[config.mk]
export PLATFORM = ihp-sg13g2
export DESIGN_NAME = keyboard_rx
export DESIGN_NICKNAME = d
export VERILOG_FILES = /design/src/rtl/keyboard_rx.sv
export SDC_FILE = /design/constraint.sdc
export NUM_CORES = 1
export LEC_CHECK = 0
export BUFFER_PORTS_ARGS = -buffer_cell sg13g2_buf_4
export CELL_PAD_IN_SITES_DETAIL_PLACEMENT = 0
export CELL_PAD_IN_SITES_GLOBAL_PLACEMENT = 1
export CORE_MARGIN = 35
export CORE_UTILIZATION = 30
export DETAILED_ROUTE_END_ITERATION = 12
export PLACE_DENSITY = 0.6
export SYNTH_ARGS = -nofsm -noshare
export SYNTH_HDL_FRONTEND = slang
export SYNTH_SLANG_ARGS = --single-unit
[constraint.sdc]
create_clock -name clk -period 3.8 [get_ports clk]
set_input_delay 0.38 -clock clk [delete_from_list [all_inputs] [get_ports clk]]
set_output_delay 0.38 -clock clk [all_outputs]
set_load 0.1 [all_outputs]
[src/rtl/keyboard_rx.sv]
// rtl/keyboard_rx.sv - 8N1 UART receiver with show-ahead byte FIFO for the KEYBOARD instruction
module keyboard_rx #(
    parameter int WAIT  = 868,
    parameter int DEPTH = 4
) (
    input  logic                   clk,
    input  logic                   reset,
    input  logic                   uart_rx,
    input  logic                   rd_en,
    input  logic                   clr_err,
    output logic [7:0]             rd_data,
    output logic                   rd_valid,
    output logic [$clog2(DEPTH):0] level,
    output logic                   overflow,
    output logic                   frame_err,
    output logic                   irq
);
    localparam int AW = $clog2(DEPTH);
    localparam int CW = $clog2(WAIT);
    localparam logic [CW-1:0] CNT_LAST = CW'(WAIT - 1);
    localparam logic [CW-1:0] CNT_HALF = CW'(WAIT / 2 - 1);

    typedef enum logic [2:0] {IDLE, START, DATA, STOP, WAIT_HIGH} state_t;

    state_t        state, state_d;
    logic [CW-1:0] cnt, cnt_d;
    logic [2:0]    bit_idx, bit_idx_d;
    logic [7:0]    shreg, shreg_d;
    logic          rx_meta, rxs;
    logic          push, stop_bad;

    logic [7:0]    mem [DEPTH];
    logic [AW:0]   wptr, rptr;
    logic          empty, full, do_pop, do_push, drop;

    always_ff @(posedge clk) begin
        if (reset) begin
            rx_meta <= 1'b1;
            rxs     <= 1'b1;
            state   <= IDLE;
            cnt     <= '0;
            bit_idx <= '0;
            shreg   <= '0;
        end else begin
            rx_meta <= uart_rx;
            rxs     <= rx_meta;
            state   <= state_d;
            cnt     <= cnt_d;
            bit_idx <= bit_idx_d;
            shreg   <= shreg_d;
        end
    end

    always_comb begin
        state_d   = state;
        cnt_d     = cnt + 1'b1;
        bit_idx_d = bit_idx;
        shreg_d   = shreg;
        push      = 1'b0;
        stop_bad  = 1'b0;
        case (state)
            IDLE: begin
                cnt_d = '0;
                if (!rxs) state_d = START;
            end
            START: begin
                if (cnt == CNT_HALF) begin
                    cnt_d = '0;
                    if (rxs) begin
                        state_d = IDLE;
                    end else begin
                        state_d   = DATA;
                        bit_idx_d = '0;
                    end
                end
            end
            DATA: begin
                if (cnt == CNT_LAST) begin
                    cnt_d            = '0;
                    shreg_d[bit_idx] = rxs;
                    bit_idx_d        = bit_idx + 1'b1;
                    if (bit_idx == 3'd7) state_d = STOP;
                end
            end
            STOP: begin
                if (cnt == CNT_LAST) begin
                    cnt_d = '0;
                    if (rxs) begin
                        push    = 1'b1;
                        state_d = IDLE;
                    end else begin
                        stop_bad = 1'b1;
                        state_d  = WAIT_HIGH;
                    end
                end
            end
            WAIT_HIGH: begin
                // A held-low line (break) must not be taken as a fresh start bit.
                cnt_d = '0;
                if (rxs) state_d = IDLE;
            end
            default: state_d = IDLE;
        endcase
    end

    assign empty   = (wptr == rptr);
    assign full    = (wptr[AW] != rptr[AW]) && (wptr[AW-1:0] == rptr[AW-1:0]);
    assign do_pop  = rd_en & ~empty;
    // A pop on the same edge frees the slot, so a push into a full FIFO still lands.
    assign do_push = push & (~full | do_pop);
    assign drop    = push & full & ~do_pop;

    always_ff @(posedge clk) begin
        if (reset) begin
            wptr      <= '0;
            rptr      <= '0;
            overflow  <= 1'b0;
            frame_err <= 1'b0;
            for (int i = 0; i < DEPTH; i++) mem[i] <= '0;
        end else begin
            if (do_push) begin
                mem[wptr[AW-1:0]] <= shreg;
                wptr              <= wptr + 1'b1;
            end
            if (do_pop) rptr <= rptr + 1'b1;
            if (drop) overflow <= 1'b1;
            else if (clr_err) overflow <= 1'b0;
            if (stop_bad) frame_err <= 1'b1;
            else if (clr_err) frame_err <= 1'b0;
        end
    end

    assign rd_data  = mem[rptr[AW-1:0]];
    assign rd_valid = ~empty;
    assign level    = wptr - rptr;
    assign irq      = rd_valid | overflow | frame_err;
endmodule
[ihp-sg13g2_excerpts/config.mk]
# From ihp-sg13g2/config.mk (excerpt)
# The design's config.mk overrides what is set with ?=.
export DONT_USE_CELLS += \
sg13g2_lgcp_1 \
sg13g2_sighold \
sg13g2_slgcp_1 \
sg13g2_dfrbp_2
export CORE_MARGIN ?= 17.5
export PLACE_DENSITY ?= 0.65
export MIN_ROUTING_LAYER    ?= Metal2
export MAX_ROUTING_LAYER    ?= Metal5
[ihp-sg13g2_excerpts/tech.lef]
# From ihp-sg13g2/lef/sg13g2_tech.lef (excerpt)
LAYER Metal2
  TYPE ROUTING ;
  DIRECTION VERTICAL ;
  PITCH 0.48 ;
  WIDTH 0.20 ;
END Metal2
LAYER Metal3
  TYPE ROUTING ;
  DIRECTION HORIZONTAL ;
  PITCH 0.42 ;
  WIDTH 0.20 ;
END Metal3
LAYER Metal4
  TYPE ROUTING ;
  DIRECTION VERTICAL ;
  PITCH 0.48 ;
  WIDTH 0.20 ;
END Metal4
LAYER Metal5
  TYPE ROUTING ;
  DIRECTION HORIZONTAL ;
  PITCH 0.42 ;
  WIDTH 0.20 ;
END Metal5
# From ihp-sg13g2/lef/sg13g2_stdcell.lef (excerpt)
SITE CoreSite
  CLASS CORE ;
  SIZE 0.48 BY 3.78 ;
END CoreSite
[ihp-sg13g2_excerpts/setRC.tcl]
# From ihp-sg13g2/setRC.tcl (excerpt)
# kohm/um and pF/um, for estimates until the routed wires are extracted.
set_layer_rc -layer Metal2 -resistance 2.53519E-03 -capacitance 1.69121E-04
set_layer_rc -layer Metal3 -resistance 1.54329E-03 -capacitance 1.82832E-04
set_layer_rc -layer Metal4 -resistance 6.31424E-04 -capacitance 1.66454E-04
set_layer_rc -layer Metal5 -resistance 6.84051E-04 -capacitance 8.57431E-05
set_wire_rc -signal -resistance 2.07259E-03 -capacitance 1.73072E-04
set_wire_rc -clock -resistance 2.48603E-03 -capacitance 1.44812E-04
[ihp-sg13g2_excerpts/cells.lib]
/* Excerpt of the cell library that the flow read, with its values unchanged. It holds, for a
   selection of cell families, the type with the most instances after synthesis of the first run. It
   also covers part of the worst setup path after synthesis of the first run. Some of that path's
   arcs have their delay table, in full. Other cells, attributes and tables are omitted. */
/* ihp-sg13g2/lib/sg13g2_stdcell_typ_1p20V_25C.lib */
library (sg13g2_stdcell_typ_1p20V_25C) {
  delay_model : table_lookup;
  capacitive_load_unit (1,pf);
  leakage_power_unit : "1pW";
  time_unit : "1ns";
  voltage_unit : "1V";
  input_threshold_pct_fall : 50;
  input_threshold_pct_rise : 50;
  nom_temperature : 25;
  nom_voltage : 1.2;
  output_threshold_pct_fall : 50;
  output_threshold_pct_rise : 50;
  slew_lower_threshold_pct_fall : 20;
  slew_lower_threshold_pct_rise : 20;
  slew_upper_threshold_pct_fall : 80;
  slew_upper_threshold_pct_rise : 80;
  operating_conditions (sg13g2_stdcell_typ_1p20V_25C) {
    process : 1;
    temperature : 25;
    voltage : 1.2;
  }
  lu_table_template (TIMING_DELAY_7x7ds1) {
    variable_1 : input_net_transition;
    variable_2 : total_output_net_capacitance;
  }
  cell (sg13g2_buf_4) {
    area : 14.5152;
    pin (X) {
      direction : "output";
      function : "A";
      timing () {
        related_pin : "A";
        timing_sense : positive_unate;
        timing_type : combinational;
        cell_rise (TIMING_DELAY_7x7ds1) {
          index_1 ("0.0186, 0.0966, 0.174, 0.3294, 0.6408, 1.263, 2.5074");
          index_2 ("0.001, 0.0936, 0.156, 0.2592, 0.432, 0.72, 1.2");
          values ( \
            "0.0708627, 0.146472, 0.190494, 0.262318, 0.382614, 0.582578, 0.915767", \
            "0.112562, 0.189354, 0.233147, 0.305124, 0.425221, 0.625319, 0.958699", \
            "0.142069, 0.221334, 0.264958, 0.336668, 0.456993, 0.657009, 0.989728", \
            "0.186016, 0.270647, 0.313167, 0.384914, 0.504516, 0.704125, 1.03711", \
            "0.250398, 0.343617, 0.387176, 0.458528, 0.576566, 0.774763, 1.10751", \
            "0.343592, 0.452729, 0.497676, 0.567669, 0.685707, 0.882699, 1.21466", \
            "0.476174, 0.609273, 0.659483, 0.731131, 0.84833, 1.04444, 1.3752" \
          );
        }
      }
    }
    pin (A) {
      direction : "input";
      capacitance : 0.00370215;
    }
  }
  cell (sg13g2_dfrbpq_1) {
    area : 48.9888;
    cell_leakage_power : 510.516;
    pin (Q) {
      direction : "output";
      function : "IQ";
    }
    pin (CLK) {
      direction : "input";
      capacitance : 0.00276968;
    }
    pin (D) {
      direction : "input";
      capacitance : 0.00141962;
    }
    pin (RESET_B) {
      direction : "input";
      capacitance : 0.00508666;
    }
    ff (IQ,IQN) {
      clear : "RESET_B'";
      clocked_on : "CLK";
      next_state : "D";
    }
  }
  cell (sg13g2_mux2_1) {
    area : 18.144;
    cell_leakage_power : 246.339;
    pin (X) {
      direction : "output";
      function : "(!S*A0)+(S*A1)";
    }
    pin (A0) {
      direction : "input";
      capacitance : 0.00278055;
    }
    pin (A1) {
      direction : "input";
      capacitance : 0.00288461;
    }
    pin (S) {
      direction : "input";
      capacitance : 0.00505031;
    }
  }
  cell (sg13g2_nand3_1) {
    area : 9.072;
    cell_leakage_power : 87.1848;
    pin (Y) {
      direction : "output";
      function : "!(A*B*C)";
      timing () {
        related_pin : "C";
        timing_sense : negative_unate;
        timing_type : combinational;
        cell_fall (TIMING_DELAY_7x7ds1) {
          index_1 ("0.0186, 0.0966, 0.174, 0.3294, 0.6408, 1.263, 2.5074");
          index_2 ("0.001, 0.0234, 0.039, 0.0648, 0.108, 0.18, 0.3");
          values ( \
            "0.0571511, 0.192513, 0.285443, 0.439264, 0.696317, 1.12471, 1.839", \
            "0.0828929, 0.223763, 0.317191, 0.471129, 0.728545, 1.15743, 1.87152", \
            "0.099889, 0.250183, 0.344842, 0.499122, 0.756678, 1.18554, 1.8998", \
            "0.123249, 0.295429, 0.395541, 0.55316, 0.811579, 1.24064, 1.95658", \
            "0.153729, 0.37037, 0.482429, 0.65214, 0.919915, 1.35218, 2.06685", \
            "0.191117, 0.4857, 0.621321, 0.817591, 1.11162, 1.56554, 2.29138", \
            "0.248953, 0.650458, 0.832689, 1.07665, 1.42319, 1.93123, 2.70611" \
          );
        }
      }
    }
    pin (A) {
      direction : "input";
      capacitance : 0.00287977;
    }
    pin (B) {
      direction : "input";
      capacitance : 0.00300949;
    }
    pin (C) {
      direction : "input";
      capacitance : 0.00297917;
    }
  }
  cell (sg13g2_nor2b_1) {
    area : 9.072;
    cell_leakage_power : 130.258;
    pin (Y) {
      direction : "output";
      function : "!(A+!B_N)";
    }
    pin (A) {
      direction : "input";
      capacitance : 0.00292348;
    }
    pin (B_N) {
      direction : "input";
      capacitance : 0.00226593;
    }
  }
}
== After elaboration in Yosys (flattened, before gate mapping) ==
Memory sizes are Yosys's and may differ from the RTL's. A register that Yosys moved wholly into a read port is not among the register bits.
Cells that the tools add are included.
Storage, ports and cells
  memory bits (writable): 32
  register bits: 34
  bits of input ports: 5
  memories: 1
  output and inout port bits: 15
  logic and storage cells: 95
Memories
  mem: depth 4, width 8, read ports 1, clocked after Yosys merged registers in 1, wr ports 4, line 32  | logic [7:0] mem [DEPTH];
Operators by class
  multiplexer cells: 38
  equal/unequal tests: 17
  $lt $le $gt $ge: 2
  $add $sub $neg: 5
  reductions and logical operators: 12
  bitwise gates (word level): 10
Operator list (count)
  $mux 3: 10
  $pmux 10 s3: 1
  $mux 10: 2
  $mux 1: 16
  $pmux 3 s5: 1
  $ne 2x2->1 const B: 7
  $add 10x1->10 const B: 1
  $eq 10x10->1 const B: 1
  $eq 10x9->1 const B: 1
  $add 3x1->3 const B: 3
  $bwmux 8: 1
  $mux 2: 4
  $mux 8: 1
  $reduce_or 8->1: 1
  $eq 3x2->1 const B: 2
  $eq 3x3->1 const B: 2
  $pmux 3 s2: 1
  $reduce_and 6->1: 1
  $reduce_bool 2->1: 3
  $and 1x1->1: 4
  $lt 3x4->1 const B: 1
  $reduce_and 4->1: 1
  $reduce_or 2->1: 2
  $demux 1 s3: 1
  11 further kinds: 16

== Longest topological paths before layout ==
Gate-level depths: netlist of the first run.
  depth after elaboration: 10
  gate-level depth with buffers: 9
  gate-level depth less buffers: 6

== Least setup slack after synthesis of the first run ==
No wires, ideal clock.
  kind: reg2out
  start point: reg wptr[1]
  end point: out irq
  setup slack: 1.766 ns
  data arrival time: 1.654 ns
  buffers on the path: 1
  required time: 3.420 ns
  cell stages (with the launch flop): 5
  path through: dfrbpq_1 > buf_4 > xnor2_1 > nand3_1 > or3_1
Between the ends
  word-level cells in the longest chain between the ends: 4
RTL lines
  start: declaration: line 33  | logic [AW:0] wptr, rptr;
  start signal: assignment: line 123  | wptr <= wptr + 1'b1;
  $eq 3x3->1: line 106  | assign empty = (wptr == rptr);
  $not 1->1: line 134  | assign rd_valid = ~empty;
  named net rd_valid: line 12  | output logic rd_valid,
  $or 1x1->1 (2 in a row): line 136  | assign irq = rd_valid | overflow | frame_err;
  end: declaration: line 16  | output logic irq
The timed path passes the listed nets, and every way through them passes these cells.

== Worst setup path after layout of the first run ==
  start point: reg wptr[1]
  end point: out irq
Between the ends
  word-level cells in the longest chain between the ends: 4
RTL lines (line)
  $eq 3x3->1: 106
  $not 1->1: 134
  $or 1x1->1 (2 in a row): 136
Every way passes these cells.

== Cells and area after synthesis of the first run, for the excerpt's cell types ==
Instances and area
  dfrbpq_1: count 68, area of all instances 3331.2 µm²
  nand3_1: count 29, area of all instances 263.1 µm²
  nor2b_1: count 26, area of all instances 235.9 µm²
  mux2_1: count 22, area of all instances 399.2 µm²
  buf_4: count 2, area of all instances 29.0 µm²
  other types (29): count 200, area of all instances 2157.1 µm²
  total: count 347, area of all instances 6415.5 µm²

== Worst setup path after synthesis of the first run, arc by arc ==
No wires, ideal clock.
Launch
  kind: reg2out
  launch clock arrival: 0.0000 ns
Arcs
  dfrbpq_1: pins CLK to Q, edge in and out rise to rise, input slew 0.0000 ns, fanout 1, output load 0.0039 pF, cell delay 0.1557 ns
  buf_4: pins A to X, edge in and out rise to rise, input slew 0.0281 ns, fanout 10, output load 0.0338 pF, cell delay 0.1028 ns
  xnor2_1: pins B to Y, edge in and out rise to rise, input slew 0.0506 ns, fanout 2, output load 0.0082 pF, cell delay 0.1030 ns
  nand3_1: pins C to Y, edge in and out rise to fall, input slew 0.1037 ns, fanout 5, output load 0.1109 pF, cell delay 0.7484 ns
  or3_1: pins C to X, edge in and out fall to fall, input slew 0.9023 ns, fanout 1, output load 0.1000 pF, cell delay 0.5439 ns
At the end point
  data arrival time: 1.6538 ns
  required time: 3.4200 ns
  setup slack: 1.7662 ns

==> reports/metrics.cfg, run 1 <==
[setup_path]
max_stage_delay_ns = 0.23
crit_chain = buf_1 > xnor2_1 > nand3_1 > or3_1 > buf_4
cp-end-kind = output pin
startpoint_type = flop
crit_required_ns = 3.42
critical_path_class = reg2out
reg2reg_depth = 4
cp_slowest_cell = nand3_1
rrSetupSlack_ns = 2.19
crit_fanout = 7
critPathArrivalTime_ns = 1.38

[drt]
wl_per_cell_um = 24.4
first_pass_iters = 4
vias_per_cell = 5.78
drtAntennaViolNets = 0
drt-initial-drc-count = 82
drc = 0
vias = 2636
drt_wl_total_um = 11100

[die]
taps = 0
die-area_um2 = 46800
ios = 20
die_h_um = 216
fp.dieW_um = 216
start_util_pct = 31.4
coreArea_um2 = 20400
row_count = 37

[global_routing]
grt_max_degree = 17
grt_remaining_overflow = 0
track_usage_pct = 3.27
grt_use_metal3_pct = 5.46
metal2_usage_pct = 7.84
grt_use_metal4_pct = 0
grt_pass1_vias = 2804
antenna_found_initial = 0
grt_busiest_layer = Metal2
grt_first_pass_wirelength_um = 17700

[clock_tree]
cts_buffer_depth = 2
post_cts_resized = 0
cts_max_level = 4
numCtsBuffers = 17
insertion_delay_ns = 0.29
path_clk_slew_ns = 0.03
cts_setup_buffers = 0
cts_hold_buf = 0
cts-root-buf = buf_8
cts_tree = done
clock_sinks = 68

[logic_synthesis]
synth_area_um2 = 6420
yosys.area.top_type_share_pct = 51.9
synth.top_cells.by_area = dfrbpq_1 52%, mux2_1 6.2%, mux4_1 4.8%, nand3_1 4.1%, nor2b_1 3.7%
yosysWarnings = 1
avgSynthCellArea_um2 = 18.5
yosys_most_used_dff = dfrbpq_1
yosysSeqAreaShare_pct = 51.9
ys_types = 34
netlist_instances = 347
ys_ff_latch = 68
synth_top_cell_by_area = dfrbpq_1

[timing]
slew_headroom_pct = 73.4
setup_viol = 0
setup_slack_ns = 2.04
hold_viol = 0
setup_tns_ns = 0
tightest_slew_ns = 0.668
fin_crit_sh_pct = 46.4
fmax_mhz = 568
clock_skew_ns = 0.00623
drv_fanout = 1
slew_viol_final = 0
fin_crit_ns = 1.76
rsz0062_at_grt = false

[placed_design]
place_ws_ns = 2.16
port_buffers = 19
gp_congestion = 0.470
post-dp-hpwl_um = 8490

[cells_and_area]
fin_nets = 451
drive_gt1_share_pct = 9.65
final_cell_mix = 68 x dfrbpq_1, 68 x tiehi, 29 x nand3_1
finish.utilization_pct = 38.6
fillers = 1271
multi_input_area_um2 = 2780
syn_to_final_growth_pct = 22.8
final-seq-area_um2 = 3330
diodes = 0

[worst_hold_path]
hold_class = in2reg
hold_path_depth = 2

[flow_run]
maxCapViolations = 0

[power]
power_uw = 1890
max-vdd-ir-drop_v = 0.00169
p_leak_uw = 0.825
p_per_area_nw_per_um2 = 240

[outcome]
violations = max-fanout violations
status = finished with violations

-- cell families (layout without fill, tap and decap cells) --
family,count (synthesis),count (layout),synth area share [%]
AO/OA/AOI/OAI,40,40,5.91
buffers and inverters,35,77,4.67
flip-flops,68,68,51.9
multiplexers,30,30,11.0
XOR/XNOR,19,19,4.30
other,1,68,0.113
AND/OR/NAND/NOR,154,154,22.1
-- report_power, final --
part	internal, uW	switching (uW)	total [uW]
Clock	638	259	898
Sequential	969	1.16	971
Combinational	5.18	18.8	24.0
Total	1610	279	1890
-- state kept, by name, summed over array words and instances, names as in the netlist, named ones only --
name	flops
bit_idx	3
cnt	10
frame_err	1
mem	32
overflow	1
rptr	3
rx_meta	1
rxs	1
shreg	8
state	3
wptr	3
-- metal layers --
metal / vias up / wire [um]
Metal1: 1415 / -
Metal2: 1194 / 6090
Metal3: 27 / 4920
Metal4: 0 / 113
Metal5: - / 0
-- cells in the mapped netlist (9+ instances only) --
cell type,number
a21oi_1,11
nor3_1,14
nor2_1,25
nand2_1,21
nand3_1,29
nand4_1,11
xor2_1,9
dfrbpq_1,68
buf_1,11
xnor2_1,10
nor2b_1,26
o21ai_1,22
mux2_1,22
inv_1,14
-- worst paths after layout --
| check | to | startpoint |
|---|---|---|
| min | rx_meta | uart_rx |
| max | irq | wptr[1] |
| min reg2reg | rxs | rx_meta |
| max reg2reg | mem[0][1] | cnt[1] |
-- through the flow --
| step | std cells | instance area, um^2 | hold WS [ns] |
|---|---|---|---|
| floorplan | 414 | 6900 | 0.266 |
| global placement | 427 | 7060 | 0.281 |
| detailed placement | 427 | 7060 | 0.280 |
| CTS | 456 | 7880 | 0.245 |
| global route | 456 | 7880 | 0.256 |
| finish | 456 | 7880 | 0.267 |
-- area by class of cell --
| type | count | share of cell area, % |
|---|---|---|
| tie cells | 68 | 6.26 |
| clock buffers | 17 | 9.51 |
| flip-flops and latches | 68 | 42.3 |
| inverters | 15 | 1.06 |
| clock inverters | 12 | 0.829 |
| repair buffers | 33 | 4.79 |
| multi-input cells | 243 | 35.3 |
-- critical path, delay by kind of cell, from the launching register on --
| family | cells | cell delay [ns] |
|---|---|---|
| xor gates and xnor gates | 1 | 0.15 |
| buffers and inverters | 2 | 0.31 |
| DFF | 1 | 0.21 |
| and+or+nand+nor | 2 | 0.42 |
Power figures use the tool's default switching activity.
==> run 2: changes to the inputs <==
--- a/config.mk
+++ b/config.mk
@@ -11,7 +11,7 @@
 export CORE_MARGIN = 35
 export CORE_UTILIZATION = 30
 export DETAILED_ROUTE_END_ITERATION = 12
-export PLACE_DENSITY = 0.6
+export PLACE_DENSITY = 0.62
 export SYNTH_ARGS = -nofsm -noshare
 export SYNTH_HDL_FRONTEND = slang
 export SYNTH_SLANG_ARGS = --single-unit
==> constraint.sdc (replaced) <==
create_clock -name clk -period 1.48 [get_ports clk]
set_input_delay 0.148 -clock clk [delete_from_list [all_inputs] [get_ports clk]]
set_output_delay 0.148 -clock clk [all_outputs]
set_load 0.1 [all_outputs]
==> run 2 against run 1 <==
Compared with the run above: the flow still finishes with violations (max-fanout violations); clock power increased to 2.6 times the previous value; largest power group unchanged; final cell count increased by 3.9%; setup slack got worse by 1.9 ns; sequential share of layout area decreased by 0.76 points; sequential cell count unchanged; critical path depth increased by 3; via count decreased by 0.64%; design area increased by 1.8%.
==> reports/metrics.cfg, run 2 (synthesis gave the netlist of run 1 again) <==
[placed_design]
gp_congestion = 0.469  ; -0.26%
post-dp-hpwl_um = 8400  ; -1.1%
placed_area_um2 = 7210  ; +2.0%
port_buffers = 19  ; unchanged

[outcome]
status = finished with violations
violations = max-fanout violations

[clock_tree]
cts_buffer_depth = 2  ; unchanged
insertion_delay_ns = 0.29  ; about the same
path_clk_slew_ns = 0.03  ; about the same
numCtsBuffers = 17  ; unchanged
cts_max_level = 4  ; unchanged
cts_tree = done
cts_hold_buf = 0  ; unchanged
post_cts_resized = 0  ; unchanged
cts_setup_buffers = 0  ; unchanged
cts-root-buf = buf_8
clock_sinks = 68  ; unchanged

[timing]
fin_crit_ns = 1.36
rsz0062_at_grt = false
slew_headroom_pct = 85.7  ; +12 points
hold_viol = 0  ; unchanged
setup_tns_ns = 0  ; unchanged
clock_skew_ns = 0.00585  ; -0.000375 ns
timing.hold.ws_ns = 0.0388  ; -0.228 ns
tightest_slew_ns = 0.359  ; -0.309 ns
fmax_mhz = 733
fin_crit_sh_pct = 92.2
slew_viol_final = 0  ; unchanged
setup_viol = 0  ; unchanged
drv_fanout = 1  ; unchanged

[drt]
drt_wl_total_um = 11200  ; +0.36%
drtAntennaViolNets = 0  ; unchanged
first_pass_iters = 4  ; unchanged
wl_per_cell_um = 23.6  ; -3.5%
vias_per_cell = 5.53  ; -4.4%
drt-initial-drc-count = 64  ; -22%
drc = 0  ; unchanged
vias = 2619  ; -0.64%

[global_routing]
metal2_usage_pct = 8.03  ; +0.18 points
grt_use_metal3_pct = 5.26  ; -0.20 points
grt_first_pass_wirelength_um = 17600  ; -0.98%
grt_remaining_overflow = 0  ; unchanged
grt_pass1_vias = 2720  ; -3.0%
grt_use_metal4_pct = 0  ; unchanged
grt_busiest_layer = Metal2
antenna_found_initial = 0  ; unchanged
grt_max_degree = 17  ; unchanged
track_usage_pct = 3.25  ; -0.016 points

[cells_and_area]
diodes = 0  ; unchanged
finish.instance_area_um2 = 8020  ; +1.8%
largest-register = mem
fillers = 1274  ; +0.24%
largest_reg_flops = 32  ; unchanged
top_regs = mem (32), cnt (10), shreg (8)
syn_to_final_growth_pct = 25.0
drive_gt1_share_pct = 10.8  ; +1.1 points
fin_nets = 469  ; +4.0%
final_cell_mix = 68 x dfrbpq_1, 68 x tiehi, 29 x nand3_1

[power]
power_uw = 4870  ; +160%
p_per_area_nw_per_um2 = 607  ; +150%
p_leak_uw = 0.814  ; -1.2%
max-vdd-ir-drop_v = 0.00850  ; +400%

[setup_path]
startpoint_type = flop
crit_fanout = 8  ; +1
cp-end-kind = flop
critical_path_class = reg2reg
crit_required_ns = 1.64  ; -1.78 ns
critPathArrivalTime_ns = 1.52  ; +0.14 ns

[die]
row_count = 37  ; unchanged
ios = 20  ; unchanged
die-area_um2 = 46800  ; unchanged
taps = 0  ; unchanged
coreArea_um2 = 20400  ; unchanged
fp.dieW_um = 216  ; unchanged
die_h_um = 216  ; unchanged
start_util_pct = 31.4  ; unchanged

[flow_run]
maxCapViolations = 0  ; unchanged

[worst_hold_path]
hold_class = in2reg

-- run 2: changes by cell type in the layout (fill, tap and decap cells not counted), sizes merged --
| cell | previous run | this run |
|---|---|---|
| buf | 50 | 68 |
-- run 2: per-stage QoR --
| step | util (%) | setup WS [ns] | cells |
|---|---|---|---|
| 6_report | 39.3 | 0.116 | 474 |
| 5_1_grt | 39.3 | 0.000766 | 474 |
| 4_1_cts | 39.3 | 0.105 | 474 |
| 3_5_place_dp | 35.3 | 0.117 | 445 |
| 3_3_place_gp | 35.3 | 0.156 | 445 |
| 2_1_floorplan | - | -0.287 | 414 |
-- run 2: per-layer routing --
metal   wire length (um)  up-vias  share of wire [%]
Metal3              4780       24                 43
Metal2              6290     1145                 56
Metal1                 -     1450                  -
Metal4                97        0               0.87
Metal5                 0        -                  0
-- run 2: worst max-delay path: stages, from the launching register on --
cell and delay [ns]:
dfrbpq_1 0.23, xnor2_1 0.14, inv_2 0.05, or4_1 0.28, nand4_1 0.08, buf_2 0.12
buf_1 0.17, nand3_1 0.11, o21ai_1 0.05
-- run 2: worst paths after layout --
check                           startpoint        end  slack, ns  depth (start not counted)
worst max-delay path               rptr[0]  mem[2][2]       0.12                          8
worst min-delay path               uart_rx    rx_meta       0.04                          2
worst max register to register     rptr[0]  mem[2][2]       0.12                          8
worst min register to register     rx_meta        rxs       0.28                          1
-- run 2: where the power goes --
part	switching (uW)	total [uW]	internal (uW)
sequential	2.30	2490	2490
combinational	48.5	62.8	14.3
clock	678	2320	1640
total	728	4870	4140
-- run 2: cell type report --
cell class	count	area (um^2)	area share (%)
multi-input cells	243	2780	34.7
repair buffers	51	519	6.47
clock buffers	17	749	9.34
flip-flops and latches	68	3330	41.5
inverters	15	83.5	1.04
tie cells	68	494	6.15
clock inverters	12	65.3	0.814
==> run 3: changes to the inputs <==
--- a/config.mk
+++ b/config.mk
@@ -9,9 +9,9 @@
 export CELL_PAD_IN_SITES_DETAIL_PLACEMENT = 0
 export CELL_PAD_IN_SITES_GLOBAL_PLACEMENT = 1
 export CORE_MARGIN = 35
-export CORE_UTILIZATION = 30
+export CORE_UTILIZATION = 45
 export DETAILED_ROUTE_END_ITERATION = 12
-export PLACE_DENSITY = 0.62
+export PLACE_DENSITY = 0.85
 export SYNTH_ARGS = -nofsm -noshare
 export SYNTH_HDL_FRONTEND = slang
 export SYNTH_SLANG_ARGS = --single-unit
==> run 3 against run 2 <==
Compared with the run above: the flow still finishes with violations (max-fanout violations); worst hold slack better by 0.029 ns; non-clock buffer count up 15; sequential share of layout area up 1.1 points; critical path type is now reg2out; critical endpoint is now irq.
==> reports/metrics.cfg, run 3 (synthesis gave the netlist of run 1 again) <==
[outcome]
status = finished with violations
violations = max-fanout violations

[die]
ios = 20  ; unchanged
die-area_um2 = 35900  ; -23%
coreArea_um2 = 13500  ; -34%
die_h_um = 189  ; -12%
taps = 0  ; unchanged
fp.dieW_um = 189  ; -12%
start_util_pct = 47.5  ; +16 points
row_count = 30  ; -19%

[drt]
wl_metal4_um = 146  ; +51%
vias_per_cell = 5.65  ; +2.3%
first_pass_iters = 4  ; unchanged
wl_per_cell_um = 22.3  ; -5.1%
drc = 0  ; unchanged
wirelength_metal2_um = 6220  ; -1.2%
drt_wl_total_um = 10900  ; -2.1%
wl_metal3_um = 4550  ; -4.6%
drtAntennaViolNets = 0  ; unchanged
drt-initial-drc-count = 150  ; +130%
vias = 2765  ; +5.6%

[timing]
timing.hold.ws_ns = 0.0673  ; +0.0286 ns
slew_viol_final = 0  ; unchanged
tightest_slew_ns = 0.302  ; -0.0569 ns
fin_crit_sh_pct = 93.8  ; +1.6 points
clock_skew_ns = 0.00789  ; +0.00204 ns
fin_crit_ns = 1.39  ; +0.0234 ns
slew_headroom_pct = 88.0  ; +2.3 points
hold_viol = 0  ; unchanged
setup_viol = 0  ; unchanged
fmax_mhz = 721  ; -1.7%
drv_fanout = 1  ; unchanged

[setup_path]
crit_required_ns = 1.33  ; -0.31 ns
crit_fanout = 8  ; unchanged
crit_chain = xnor2_1 > buf_1 > nand3_1 > or3_2 > buf_4
max_stage_delay_ns = 0.23  ; -0.05 ns
cp-end-kind = output pin
critPathArrivalTime_ns = 1.24  ; -0.28 ns
cp_slowest_cell = dfrbpq_2
critical_path_class = reg2out
startpoint_type = flop

[global_routing]
grt_pass1_vias = 2912  ; +7.1%
grt_first_pass_wirelength_um = 17500  ; about the same
grt_max_degree = 17  ; unchanged
track_usage_pct = 4.16  ; +0.91 points
grt_remaining_overflow = 0  ; unchanged
antenna_found_initial = 0  ; unchanged

[placed_design]
port_buffers = 19  ; unchanged
gp_congestion = 0.463  ; -1.3%
placed_area_um2 = 7200  ; about the same
post-dp-hpwl_um = 8200  ; -2.4%
placed_cells = 445  ; unchanged

[worst_hold_path]
hold_class = in2reg

[clock_tree]
cts_max_level = 4  ; unchanged
cts-root-buf = buf_4
cts_tree = done
cts_buffer_depth = 2  ; unchanged
insertion_delay_ns = 0.34  ; +0.05 ns
clock_sinks = 68  ; unchanged
numCtsBuffers = 17  ; unchanged
path_clk_slew_ns = 0.03  ; about the same

[cells_and_area]
layout.cells.non_filler = 489  ; +3.2%
top_regs = mem (32), cnt (10), shreg (8)
fillers = 706  ; -45%
final_cell_mix = 68 x tiehi, 65 x dfrbpq_1, 38 x buf_1
syn_to_final_growth_pct = 22.1
diodes = 0  ; unchanged
finish.instance_area_um2 = 7840  ; -2.3%
mostFrequentLayoutCell = tiehi
drive_gt1_share_pct = 12.1  ; +1.3 points
largest-register = mem
fin_nets = 484  ; +3.2%
largest_reg_flops = 32  ; unchanged

[power]
p_leak_uw = 0.396  ; -51%
max-vdd-ir-drop_v = 0.0103  ; +21%
p_per_area_nw_per_um2 = 501  ; -17%
power_uw = 3930  ; -19%

[flow_run]
maxCapViolations = 0  ; unchanged

[run 3: changes by cell type in the layout (fill, tap and decap cells not counted)]
| cell | previous run | this run |
|---|---|---|
| dfrbpq_1 | 68 | 65 |
| dlygate4sd3_1 | 0 | 1 |
| nor4_2 | 3 | 5 |
| or3_1 | 1 | 0 |
| nor4_1 | 4 | 2 |
| buf_8 | 1 | 16 |
| buf_2 | 6 | 4 |
| or3_2 | 1 | 2 |
| buf_16 | 16 | 0 |
| buf_1 | 26 | 38 |
| dfrbpq_2 | 0 | 3 |
| buf_4 | 19 | 24 |
[run 3: critical path: cells and delay by family (launching register included)]
kind / cells / cell delay (ns)
DFF: 1 / 0.23
xor gates and xnor gates: 1 / 0.13
buffers and inverters: 2 / 0.24
and+or+nand+nor: 2 / 0.30
[run 3: worst paths after layout]
path                to  startpoint  slack (ns)  depth (start not counted)
max                irq     wptr[0]        0.09                          5
min           overflow     clr_err        0.07                          4
max reg2reg  mem[2][7]     wptr[0]        0.11                          8
min reg2reg        rxs     rx_meta        0.28                          1
[run 3: stage by stage]
stage               worst slack [ns]  utilization [%]  setup TNS, ns
floorplan                     -0.287                -         -0.786
global placement              0.0768             53.4              0
detailed placement            0.0405             53.4              0
CTS                           0.0288             56.9              0
global route                 -0.0264             58.1        -0.0671
finish                        0.0922             58.1              0
[run 3: where the power goes]
| group | internal (uW) | switching (uW) |
|---|---|---|
| Sequential | 2490 | 1.07 |
| Clock | 838 | 537 |
| Combinational | 16.7 | 51.1 |
[run 3: layout make-up]
class	count	area (um^2)	share of cell area [%]
Inverter	15	83.5	1.07
Clock buffer	17	392	5.00
Sequential cell	68	3340	42.6
Multi-Input combinational cell	243	2800	35.8
Clock inverter	12	65.3	0.834
Tie cell	68	494	6.30
Timing Repair Buffer	66	662	8.45
[run 3: per-layer routing]
metal	part of all wire, %	GRT usage [%]	vias up
Metal2	57	10.2	1246
Metal4	1.3	0	2
Metal1	-	-	1479
Metal3	42	6.78	38
Metal5	0.055	0	-
[run 3: repair_timing]
item | in CTS | in global routing
hold endpoints to repair | 1 | 0
resized for setup | 0 | 8
hold buffers | 1 | 0
pin swaps | 1 | 6
setup buffers | 1 | 13
endpoints found under the setup margin | 1 | 38
